The PDK used here is IHP SG13G2 with a modified .lib file: the timing, capacitance and power values were changed, while the .lef, .gds and wire RC files are unchanged. All results below are for the modified .lib, and differ from what the original PDK gives.

==> src/rtl/reg_file_ba.sv <==
// General-purpose register file: one write port, two registered read ports with
// BaOut zeroing of R0, optional write-to-read bypass and a one-register-per-cycle clear sweep.
module reg_file_ba #(
    parameter int WIDTH         = 32,
    parameter int NUM_REGS      = 16,
    parameter bit ZERO_R0_ON_BA = 1'b1,
    parameter bit BYPASS        = 1'b1,
    localparam int AW           = $clog2(NUM_REGS)
) (
    input  logic             clk,
    input  logic             clr,
    input  logic             we,
    input  logic [AW-1:0]    waddr,
    input  logic [WIDTH-1:0] wdata,
    input  logic [AW-1:0]    raddr_a,
    input  logic             ba_out_a,
    output logic [WIDTH-1:0] rdata_a,
    input  logic [AW-1:0]    raddr_b,
    input  logic             ba_out_b,
    output logic [WIDTH-1:0] rdata_b,
    input  logic             init,
    output logic             busy,
    output logic             wr_drop,
    output logic             state_dbg
);

    typedef enum logic {
        IDLE  = 1'b0,
        SWEEP = 1'b1
    } state_t;

    state_t            state;
    state_t            state_nxt;
    logic [AW-1:0]     idx;
    logic [AW-1:0]     idx_nxt;
    logic [WIDTH-1:0]  regs [NUM_REGS];
    logic              waddr_ok;
    logic              we_acc;
    logic [WIDTH-1:0]  rd_nxt_a;
    logic [WIDTH-1:0]  rd_nxt_b;
    logic              last_idx;

    assign waddr_ok  = (32'(waddr) < NUM_REGS);
    assign we_acc    = we && (state == IDLE) && waddr_ok;
    assign last_idx  = (idx == AW'(NUM_REGS - 1));
    assign busy      = (state == SWEEP);
    assign state_dbg = state;

    // Priority: out of range, then BaOut zeroing of R0, then bypass, then stored value.
    function automatic logic [WIDTH-1:0] read_port(
        input logic [AW-1:0]    ra,
        input logic             ba,
        input logic [WIDTH-1:0] stored,
        input logic             acc,
        input logic [AW-1:0]    wa,
        input logic [WIDTH-1:0] wd
    );
        logic [WIDTH-1:0] r;
        r = stored;
        if (32'(ra) >= NUM_REGS) begin
            r = '0;
        end else if (ZERO_R0_ON_BA && (ra == '0) && ba) begin
            r = '0;
        end else if (BYPASS && acc && (wa == ra)) begin
            r = wd;
        end
        return r;
    endfunction

    always_comb begin
        rd_nxt_a = '0;
        rd_nxt_b = '0;
        rd_nxt_a = read_port(raddr_a, ba_out_a, regs[raddr_a], we_acc, waddr, wdata);
        rd_nxt_b = read_port(raddr_b, ba_out_b, regs[raddr_b], we_acc, waddr, wdata);
    end

    always_comb begin
        state_nxt = state;
        idx_nxt   = idx;
        case (state)
            IDLE: begin
                if (init) begin
                    state_nxt = SWEEP;
                    idx_nxt   = '0;
                end
            end
            SWEEP: begin
                idx_nxt = idx + AW'(1);
                if (last_idx) begin
                    state_nxt = IDLE;
                    idx_nxt   = '0;
                end
            end
            default: begin
                state_nxt = IDLE;
                idx_nxt   = '0;
            end
        endcase
    end

    always_ff @(posedge clk or negedge clr) begin
        if (!clr) begin
            state <= IDLE;
            idx   <= '0;
        end else begin
            state <= state_nxt;
            idx   <= idx_nxt;
        end
    end

    // The sweep owns the array while it runs; writes are refused, not queued.
    always_ff @(posedge clk or negedge clr) begin
        if (!clr) begin
            for (int i = 0; i < NUM_REGS; i++) begin
                regs[i] <= '0;
            end
        end else begin
            if (state == SWEEP) begin
                regs[idx] <= '0;
            end else if (we_acc) begin
                regs[waddr] <= wdata;
            end
        end
    end

    always_ff @(posedge clk or negedge clr) begin
        if (!clr) begin
            rdata_a <= '0;
            rdata_b <= '0;
            wr_drop <= 1'b0;
        end else begin
            rdata_a <= rd_nxt_a;
            rdata_b <= rd_nxt_b;
            wr_drop <= we && (state == SWEEP);
        end
    end

endmodule

==> config.mk <==
export PLATFORM = ihp-sg13g2
export DESIGN_NAME = reg_file_ba
export DESIGN_NICKNAME = d
export VERILOG_FILES = /design/src/rtl/reg_file_ba.sv
export SDC_FILE = /design/constraint.sdc
export NUM_CORES = 1
export LEC_CHECK = 0
export BUFFER_PORTS_ARGS = -buffer_cell sg13g2_buf_2
export CAP_MARGIN = 40
export CORE_MARGIN = 20
export CORE_UTILIZATION = 55
export CTS_CLUSTER_DIAMETER = 40
export DETAILED_ROUTE_END_ITERATION = 12
export LIB_FILES = /design/modified/sg13g2_stdcell_typ_1p20V_25C.lib
export PLACE_DENSITY_LB_ADDON = 0.25
export SLEW_MARGIN = 20
export SYNTH_ARGS = -nofsm -noshare
export SYNTH_HDL_FRONTEND = slang
export SYNTH_SLANG_ARGS = --single-unit
==> constraint.sdc <==
create_clock -name clk -period 1.7 [get_ports clk]
set_input_delay 0.255 -clock clk [delete_from_list [all_inputs] [get_ports clk]]
set_output_delay 0.255 -clock clk [all_outputs]
set_load 0.01 [all_outputs]
==> ihp-sg13g2_excerpts/config.mk <==
# From ihp-sg13g2/config.mk (excerpt)
# The design's config.mk overrides what is set with ?=.
export DONT_USE_CELLS += \
sg13g2_lgcp_1 \
sg13g2_sighold \
sg13g2_slgcp_1 \
sg13g2_dfrbp_2
export CORE_MARGIN ?= 17.5
export PLACE_DENSITY ?= 0.65
export MIN_ROUTING_LAYER    ?= Metal2
export MAX_ROUTING_LAYER    ?= Metal5
==> ihp-sg13g2_excerpts/tech.lef <==
# From ihp-sg13g2/lef/sg13g2_tech.lef (excerpt)
LAYER Metal2
  TYPE ROUTING ;
  DIRECTION VERTICAL ;
  PITCH 0.48 ;
  WIDTH 0.20 ;
END Metal2
LAYER Metal3
  TYPE ROUTING ;
  DIRECTION HORIZONTAL ;
  PITCH 0.42 ;
  WIDTH 0.20 ;
END Metal3
LAYER Metal4
  TYPE ROUTING ;
  DIRECTION VERTICAL ;
  PITCH 0.48 ;
  WIDTH 0.20 ;
END Metal4
LAYER Metal5
  TYPE ROUTING ;
  DIRECTION HORIZONTAL ;
  PITCH 0.42 ;
  WIDTH 0.20 ;
END Metal5
# From ihp-sg13g2/lef/sg13g2_stdcell.lef (excerpt)
SITE CoreSite
  CLASS CORE ;
  SIZE 0.48 BY 3.78 ;
END CoreSite
==> ihp-sg13g2_excerpts/setRC.tcl <==
# From ihp-sg13g2/setRC.tcl (excerpt)
# kohm/um and pF/um, for estimates until the routed wires are extracted.
set_layer_rc -layer Metal2 -resistance 2.53519E-03 -capacitance 1.69121E-04
set_layer_rc -layer Metal3 -resistance 1.54329E-03 -capacitance 1.82832E-04
set_layer_rc -layer Metal4 -resistance 6.31424E-04 -capacitance 1.66454E-04
set_layer_rc -layer Metal5 -resistance 6.84051E-04 -capacitance 8.57431E-05
set_wire_rc -signal -resistance 2.07259E-03 -capacitance 1.73072E-04
set_wire_rc -clock -resistance 2.48603E-03 -capacitance 1.44812E-04
==> ihp-sg13g2_excerpts/modified/cells.lib <==
/* modified .lib (not the original values) */
/* Excerpt of the modified library that the flow read. Cells: for some kinds of gate, the type with
   the most total area after synthesis. It also covers part of the worst setup path after synthesis.
   Delay tables are given for some arcs of that path, cut to the rows and columns near its slews and
   loads. Of an arc's conditions, only those that set its delay on the path are kept. Further tables
   are examples, with their first few index points only. Other cells, attributes and tables are
   omitted. */
/* /design/modified/sg13g2_stdcell_typ_1p20V_25C.lib (modified) */
library (sg13g2_stdcell_typ_1p20V_25C) {
  delay_model : table_lookup;
  capacitive_load_unit (1,pf);
  leakage_power_unit : "1pW";
  time_unit : "1ns";
  voltage_unit : "1V";
  nom_voltage : 1.2;
  power_lut_template (POWER_7x7ds1) {
    variable_1 : input_transition_time;
    variable_2 : total_output_net_capacitance;
  }
  lu_table_template (TIMING_DELAY_7x7ds1) {
    variable_1 : input_net_transition;
    variable_2 : total_output_net_capacitance;
  }
  power_lut_template (passive_POWER_7x1ds1) {
    variable_1 : input_transition_time;
  }
  cell (sg13g2_a22oi_1) {
    area : 10.8486;
    cell_leakage_power : 104.149;
    pin (Y) {
      direction : "output";
      function : "!((A1*A2)+(B1*B2))";
      max_capacitance : 0.3;
      timing () {
        related_pin : "A1";
        timing_sense : negative_unate;
        timing_type : combinational;
        cell_rise (TIMING_DELAY_7x7ds1) {
          index_1 ("0.0186, 0.0966");
          index_2 ("0.001, 0.0234");
          values ( \
            "0.0492085, 0.16885", \
            "0.0746455, 0.199159" \
          );
        }
      }
    }
    pin (A1) {
      direction : "input";
      capacitance : 0.00273118;
    }
    pin (A2) {
      direction : "input";
      capacitance : 0.00272421;
    }
    pin (B1) {
      direction : "input";
      capacitance : 0.00267333;
    }
    pin (B2) {
      direction : "input";
      capacitance : 0.00265354;
    }
  }
  cell (sg13g2_and2_1) {
    area : 9.072;
    cell_leakage_power : 94.9509;
    pin (X) {
      direction : "output";
      function : "(A*B)";
      max_capacitance : 0.3;
      timing () {
        related_pin : "A";
        timing_sense : positive_unate;
        timing_type : combinational;
        cell_rise (TIMING_DELAY_7x7ds1) {
          index_1 ("0.0186, 0.0966");
          index_2 ("0.001, 0.0234");
          values ( \
            "0.0981203, 0.199921", \
            "0.145761, 0.249003" \
          );
        }
      }
    }
    pin (A) {
      direction : "input";
      capacitance : 0.00279682;
    }
    pin (B) {
      direction : "input";
      capacitance : 0.00278973;
    }
  }
  cell (sg13g2_buf_2) {
    area : 9.072;
    cell_leakage_power : 85.3261;
    pin (X) {
      direction : "output";
      function : "A";
      max_capacitance : 0.6;
    }
    pin (A) {
      direction : "input";
      capacitance : 0.00301215;
    }
  }
  cell (sg13g2_buf_4) {
    area : 14.5152;
    pin (X) {
      direction : "output";
      function : "A";
      max_capacitance : 1.2;
      timing () {
        related_pin : "A";
        timing_sense : positive_unate;
        timing_type : combinational;
        cell_rise (TIMING_DELAY_7x7ds1) {
          index_1 ("0.0186, 0.0966");
          index_2 ("0.001, 0.0936, 0.156");
          values ( \
            "0.0758231, 0.156725, 0.203829", \
            "0.120441, 0.202609, 0.249467" \
          );
        }
      }
    }
    pin (A) {
      direction : "input";
      capacitance : 0.00425747;
    }
  }
  cell (sg13g2_buf_8) {
    area : 23.5872;
    pin (X) {
      direction : "output";
      function : "A";
      max_capacitance : 2.4;
      timing () {
        related_pin : "A";
        timing_sense : positive_unate;
        timing_type : combinational;
        cell_rise (TIMING_DELAY_7x7ds1) {
          index_1 ("0.0186, 0.0966, 0.174");
          index_2 ("0.001, 0.1872, 0.312");
          values ( \
            "0.0597813, 0.137721, 0.184658", \
            "0.100236, 0.179434, 0.226212", \
            "0.126555, 0.207854, 0.254532" \
          );
        }
      }
    }
    pin (A) {
      direction : "input";
      capacitance : 0.00985065;
    }
  }
  cell (sg13g2_dfrbpq_1) {
    area : 48.9888;
    cell_leakage_power : 439.044;
    pin (Q) {
      direction : "output";
      function : "IQ";
      max_capacitance : 0.3;
      timing () {
        related_pin : "CLK";
        timing_sense : non_unate;
        timing_type : rising_edge;
        cell_rise (TIMING_DELAY_7x7ds1) {
          index_1 ("0.0186, 0.0966");
          index_2 ("0.001, 0.0234, 0.039");
          values ( \
            "0.139118, 0.197185, 0.235736", \
            "0.172556, 0.231135, 0.269789" \
          );
        }
      }
    }
    pin (CLK) {
      direction : "input";
      capacitance : 0.00218805;
      internal_power () {
        rise_power (passive_POWER_7x1ds1) {
          index_1 ("0.0186, 0.0966");
          values ( \
            "0.0109363, 0.0105539" \
          );
        }
      }
    }
    pin (D) {
      direction : "input";
      capacitance : 0.0011215;
    }
    pin (RESET_B) {
      direction : "input";
      capacitance : 0.00401846;
    }
    ff (IQ,IQN) {
      clear : "RESET_B'";
      clocked_on : "CLK";
      next_state : "D";
    }
  }
  cell (sg13g2_inv_1) {
    area : 5.4432;
    cell_leakage_power : 32.1316;
    pin (Y) {
      direction : "output";
      function : "!(A)";
      max_capacitance : 0.3;
      timing () {
        related_pin : "A";
        timing_sense : negative_unate;
        timing_type : combinational;
        cell_rise (TIMING_DELAY_7x7ds1) {
          index_1 ("0.0186, 0.0966, 0.174");
          index_2 ("0.001, 0.0234, 0.039");
          values ( \
            "0.0193308, 0.0798031, 0.120449", \
            "0.0374434, 0.119736, 0.162001", \
            "0.0464917, 0.151368, 0.198563" \
          );
        }
      }
    }
    pin (A) {
      direction : "input";
      capacitance : 0.0031542;
    }
  }
  cell (sg13g2_mux2_1) {
    area : 18.144;
    pin (X) {
      direction : "output";
      function : "(!S*A0)+(S*A1)";
      max_capacitance : 0.3;
      timing () {
        related_pin : "A1";
        timing_sense : positive_unate;
        timing_type : combinational;
        cell_fall (TIMING_DELAY_7x7ds1) {
          index_1 ("0.0186, 0.0966");
          index_2 ("0.001, 0.0234, 0.039");
          values ( \
            "0.121242, 0.21471, 0.261606", \
            "0.160844, 0.255546, 0.302686" \
          );
        }
      }
    }
    pin (A0) {
      direction : "input";
      capacitance : 0.00264152;
    }
    pin (A1) {
      direction : "input";
      capacitance : 0.00274038;
    }
    pin (S) {
      direction : "input";
      capacitance : 0.00479779;
    }
  }
  cell (sg13g2_mux4_1) {
    area : 38.1024;
    cell_leakage_power : 246.437;
    pin (X) {
      direction : "output";
      function : "(A0*(!S0*!S1))+(A1*(S0*!S1))+(A2*(!S0*S1))+(A3*(S0*S1))";
      max_capacitance : 0.3;
      timing () {
        related_pin : "S0";
        timing_sense : negative_unate;
        timing_type : combinational;
        when : "(A2 * !A3 * S1)";
        cell_fall (TIMING_DELAY_7x7ds1) {
          index_1 ("0.0966, 0.174, 0.3294");
          index_2 ("0.001, 0.0234");
          values ( \
            "0.293035, 0.394039", \
            "0.324606, 0.4255", \
            "0.37106, 0.471715" \
          );
        }
      }
      internal_power () {
        related_pin : "S1";
        rise_power (POWER_7x7ds1) {
          index_1 ("0.0186, 0.0966");
          index_2 ("0.001, 0.0234");
          values ( \
            "0.00490807, 0.00510554", \
            "0.00510171, 0.0053409" \
          );
        }
      }
    }
    pin (A0) {
      direction : "input";
      capacitance : 0.00264328;
    }
    pin (A1) {
      direction : "input";
      capacitance : 0.00262175;
    }
    pin (A2) {
      direction : "input";
      capacitance : 0.002642;
    }
    pin (A3) {
      direction : "input";
      capacitance : 0.00270067;
    }
    pin (S0) {
      direction : "input";
      capacitance : 0.00783634;
    }
    pin (S1) {
      direction : "input";
      capacitance : 0.00476715;
    }
  }
  cell (sg13g2_nand2_1) {
    area : 7.2576;
    cell_leakage_power : 59.3093;
    pin (Y) {
      direction : "output";
      function : "!(A*B)";
      max_capacitance : 0.3;
    }
    pin (A) {
      direction : "input";
      capacitance : 0.00225103;
    }
    pin (B) {
      direction : "input";
      capacitance : 0.00232293;
    }
  }
  cell (sg13g2_nand2b_1) {
    area : 9.072;
    pin (Y) {
      direction : "output";
      function : "!(!A_N*B)";
      max_capacitance : 0.3;
      timing () {
        related_pin : "B";
        timing_sense : negative_unate;
        timing_type : combinational;
        cell_rise (TIMING_DELAY_7x7ds1) {
          index_1 ("0.0186, 0.0966");
          index_2 ("0.001, 0.0234");
          values ( \
            "0.0227563, 0.0787239", \
            "0.0455351, 0.11643" \
          );
        }
      }
    }
    pin (A_N) {
      direction : "input";
      capacitance : 0.0017489;
    }
    pin (B) {
      direction : "input";
      capacitance : 0.00235979;
    }
  }
  cell (sg13g2_nor2_1) {
    area : 7.2576;
    cell_leakage_power : 75.4604;
    pin (Y) {
      direction : "output";
      function : "!(A+B)";
      max_capacitance : 0.3;
      timing () {
        related_pin : "A";
        timing_sense : negative_unate;
        timing_type : combinational;
        cell_rise (TIMING_DELAY_7x7ds1) {
          index_1 ("0.0186, 0.0966");
          index_2 ("0.001, 0.0234");
          values ( \
            "0.0432063, 0.178105", \
            "0.0675789, 0.210161" \
          );
        }
      }
    }
    pin (A) {
      direction : "input";
      capacitance : 0.00279743;
    }
    pin (B) {
      direction : "input";
      capacitance : 0.00268554;
    }
  }
  cell (sg13g2_o21ai_1) {
    area : 9.072;
    cell_leakage_power : 91.1808;
    pin (Y) {
      direction : "output";
      function : "!((A1+A2)*B1)";
      max_capacitance : 0.3;
      timing () {
        related_pin : "B1";
        timing_sense : negative_unate;
        timing_type : combinational;
        when : "(!A1 * A2)";
        cell_fall (TIMING_DELAY_7x7ds1) {
          index_1 ("0.0186, 0.0966");
          index_2 ("0.001, 0.0234");
          values ( \
            "0.024426, 0.100337", \
            "0.041055, 0.131924" \
          );
        }
      }
      internal_power () {
        related_pin : "B1";
        rise_power (POWER_7x7ds1) {
          index_1 ("0.0186, 0.0966");
          index_2 ("0.001, 0.0234");
          values ( \
            "0.00126008, 0.0016422", \
            "0.00114597, 0.00146658" \
          );
        }
      }
    }
    pin (A1) {
      direction : "input";
      capacitance : 0.00266352;
    }
    pin (A2) {
      direction : "input";
      capacitance : 0.00263907;
    }
    pin (B1) {
      direction : "input";
      capacitance : 0.00253561;
    }
  }
  cell (sg13g2_or2_1) {
    area : 9.072;
    cell_leakage_power : 57.4475;
    pin (X) {
      direction : "output";
      function : "(A+B)";
      max_capacitance : 0.3;
      timing () {
        related_pin : "A";
        timing_sense : positive_unate;
        timing_type : combinational;
        cell_rise (TIMING_DELAY_7x7ds1) {
          index_1 ("0.0186, 0.0966");
          index_2 ("0.001, 0.0234");
          values ( \
            "0.0789134, 0.171277", \
            "0.130943, 0.224039" \
          );
        }
      }
    }
    pin (A) {
      direction : "input";
      capacitance : 0.00283906;
    }
    pin (B) {
      direction : "input";
      capacitance : 0.00264169;
    }
  }
  cell (sg13g2_xnor2_1) {
    area : 14.5152;
    cell_leakage_power : 149.971;
    pin (Y) {
      direction : "output";
      function : "!(A^B)";
      max_capacitance : 0.3;
      timing () {
        related_pin : "A";
        timing_sense : non_unate;
        timing_type : combinational;
        cell_rise (TIMING_DELAY_7x7ds1) {
          index_1 ("0.0186, 0.0966");
          index_2 ("0.001, 0.0234");
          values ( \
            "0.055484, 0.190143", \
            "0.0835766, 0.222955" \
          );
        }
      }
    }
    pin (A) {
      direction : "input";
      capacitance : 0.00494718;
    }
    pin (B) {
      direction : "input";
      capacitance : 0.00447771;
    }
  }
}
# results with the modified .lib
* The excerpt's cells in the synthesized netlist *
instances and area
  library cell                   count  area of all instances (um2)
  dfrbpq_1                       582    28511.5
  mux4_1                         219    8344.4
  o21ai_1                        605    5488.6
  nand2_1                        396    2874.0
  buf_2                          137    1242.9
  buf_8                          52     1226.5
  a22oi_1                        112    1215.0
  buf_4                          82     1190.2
  nand2b_1                       87     789.3
  nor2_1                         96     696.7
  mux2_1                         36     653.2
  inv_1                          35     190.5
  and2_1                         19     172.4
  xnor2_1                        6      87.1
  or2_1                          6      54.4
  types not in the excerpt (19)  386    4394.5
  all cells                      2856   57131.2

* Cell delays on the worst setup path before layout *
OpenSTA, ideal clock, no wires.

launch
  path kind = input to register
  arrival at the input port = 0.2550 ns

arc by arc
  library cell  pins     edges         input slew (ns)  fanout  output load (pF)  cell delay (ns)  arrival at the output (ns)
  buf_8         A -> X   rise -> rise  0.0000           7       0.0514            0.0712           0.3262
  buf_4         A -> X   rise -> rise  0.0407           10      0.0934            0.1695           0.4957
  mux4_1        S0 -> X  rise -> fall  0.1144           1       0.0027            0.3080           0.8036
  mux2_1        A1 -> X  fall -> fall  0.0477           1       0.0027            0.1431           0.9468
  mux2_1        A1 -> X  fall -> fall  0.0438           1       0.0023            0.1393           1.0861
  nand2b_1      B -> Y   fall -> rise  0.0422           1       0.0026            0.0340           1.1201
  o21ai_1       B1 -> Y  rise -> fall  0.0260           1       0.0011            0.0265           1.1465

at the end point
  arrival = 1.1465 ns
  data required time = 1.5946 ns
  setup slack = 0.4481 ns

# results with the modified .lib
==> flow_summary.toml <==
[logic_synthesis]
yosys_warnings = 1
synthTopCellsByCount = "o21ai_1, dfrbpq_1, nand2_1"
ys_ff_latch = 582
synth_nets = 2906
syn-mean-instance-area_sq_um = 20.0
netlist_area_sq_um = 57100
netlist_instances = 2856
yosys-top-cells-area = "dfrbpq_1, mux4_1, o21ai_1"
yosysMostFrequentCell = "o21ai_1"
ys_seq_area_frac = 0.499
synth_flop_cell = "dfrbpq_1"
post-synth-top-area-fraction = 0.499
synth.distinct_cells = 34
synth_top_area_cell = "dfrbpq_1"

[drt]
via_per_inst = 7.61
route.detailed.drc = 0
drt_iter0_drc = 2127
dr.pass1.iters = 5
ant_nets = 0
wl_microns = 152000
post_drt_wl_per_cell_microns = 43.5
dr_total_vias = 26600

[floorplan]
die_w_microns = 362
core_area_sq_um = 102000
die-area_sq_um = 131000
pin_count = 117
taps = 0
num_rows = 84
die_y_microns = 362
start_util = 0.559

[finish]
final_net_count = 3455
area_growth_pct = 20.5
diodes = 0
drive_gt1_frac = 0.208
final_cells = 3495
post-route-cell-area_sq_um = 68800

[cts]
cts_tree = "built"
clk_pin_slew_ns = 0.02
htreeDepth = 5
cts_buffers = 166
cts.sinks = 582
clk_path_buf_depth = 4
clk_latency_ns = 0.45
cts_root_buf = "buf_16"

[timing]
slew_headroom = 0.804
slew_violations = 0
rsz0062_at_grt = "no"
drv_fanout = 1
fmax_mhz = 635
fin_crit_sh = 0.927
layout_setup_ws_ns = 0.124
min_period_ns = 1.58
setup_tns_ns = 0
tightest_slew_ns = 0.491
final-setup-viol-count = 0
hold_violations = 0
fin_worst_skew_ns = 0.0138

[worst_setup_path]
arrival_ns = 1.91
required_ns = 2.03
path_cells = "dlygate4sd3_1 -> buf_2 -> nand3b_1 -> or2_1 -> buf_1 -> buf_1 -> o21ai_1"
critPathMaxFanout = 8
startpoint_type = "primary input"
cp_slowest_stage_delay_ns = 0.37
worstRegToRegCells = 5
worst_path_most_repeated_cell = "buf_1"
crit_path_top_delay_cell = "dlygate4sd3_1"
end_kind = "register"
critPathKind = "primary input to register"

[global_route]
grt-ovfl-total = 0
grt_use_metal4 = 0.0139
grt_pass1_wl_microns = 219000
gr-usage-metal2 = 0.341
grtUsageTotal = 0.147
metal3_usage = 0.242
grt_pass1_vias = 26100
top_usage_layer = "Metal2"
grt_antenna_before_repair = 1
grt_max_degree = 17

[outcome]
failed_checks = "max-fanout violations"
status = "finished, violations left"

[power]
power.total_uw = 44100
power_density_nw_per_um2 = 641
p_leak_uw = 1.65
ir_drop_v = 0.00813

[placement]
dp_hpwl_microns = 111000
post-place-ws_ns = -0.0449
place_area_sq_um = 59300
routabilityCongestion = 0.521
port_buffers = 116
dp_cells = 3203

[min_path]
min_path_type = "primary input to asynchronous set/reset pin"

[flow_run]
drv_cap = 0
-- layer usage --
metal | part of all wire | up-vias | wire (microns)
Metal2 | 0.46 | 13000 | 70200
Metal1 | - | 12000 | -
Metal3 | 0.45 | 1525 | 69000
Metal5 | 0.0061 | - | 934
Metal4 | 0.079 | 65 | 12000
-- final cells by class --
type | instances | area, sq um
clock buffer | 223 | 8680
fill | 4411 | 33400
timing repair buffer | 722 | 7290
sequential | 582 | 28500
clock inverter | 35 | 316
inverter | 36 | 198
multi-input combinational | 1897 | 23800
-- worst max-delay path: cells and delay by family --
family / cells / cell delay, ns
buffers and inverters: 4 / 1.14
AND/OR/NAND/NOR: 2 / 0.38
AO/OA/AOI/OAI: 1 / 0.13
-- sequential cells by signal, indices dropped and copies added, names as in the netlist --
signal   count
wr_drop      1
regs       512
idx          4
busy         1
rdata_b     32
rdata_a     32
-- final timing paths --
path / startpoint / endpoint / slack [ns]
worst max-delay path: we / regs[320] / 0.12
worst min-delay path: clr / regs[278] / 0.14
worst max register to register: busy / regs[83] / 0.13
worst min register to register: regs[237] / regs[237] / 0.25
max in group asynchronous: clr / rdata_a[1] / 0.93
min in group clk: waddr[0] / regs[99] / 0.15
-- cell usage in the layout (no fill, tap or decap), drive strengths merged --
cell	instances
inv	71
mux4	219
nor2b	14
and3	3
o21ai	605
nand3	26
xnor2	6
nand3b	2
or2	6
a22oi	112
buf	911
and2	19
a21o	57
dfrbpq	582
and4	1
nand2b	87
nor3	3
xor2	4
nand2	555
nor2	98
a21oi	22
dlygate4sd3	34
mux2	36
nor4	1
nand4	21
-- per-stage QoR --
stage | hold slack, ns | util
2_1_floorplan | 0.226 | -
6_report | 0.143 | 0.673
3_5_place_dp | 0.240 | 0.580
5_1_grt | 0.0884 | 0.673
3_3_place_gp | 0.234 | 0.580
4_1_cts | 0.0711 | 0.673
-- what timing repair did --
action,4_1_cts,5_1_grt
hold buffers,34,0
resized for setup,0,0
setup buffers,0,0
endpoints found under the hold margin,75,0
-- cells by family after synthesis --
group,count (synthesis),synth area share
buffers and inverters,377,0.0837
AO/OA/AOI/OAI,796,0.134
multiplexers,255,0.157
flip-flops,582,0.499
XOR/XNOR,10,0.00254
AND/OR/NAND/NOR,836,0.124
-- where the power goes --
part / internal, uW / switching [uW]
sequential: 21500 / 1110
combinational: 1960 / 3670
clock: 9790 / 6140
total: 33200 / 10900
Power figures use the tool's default switching activity.
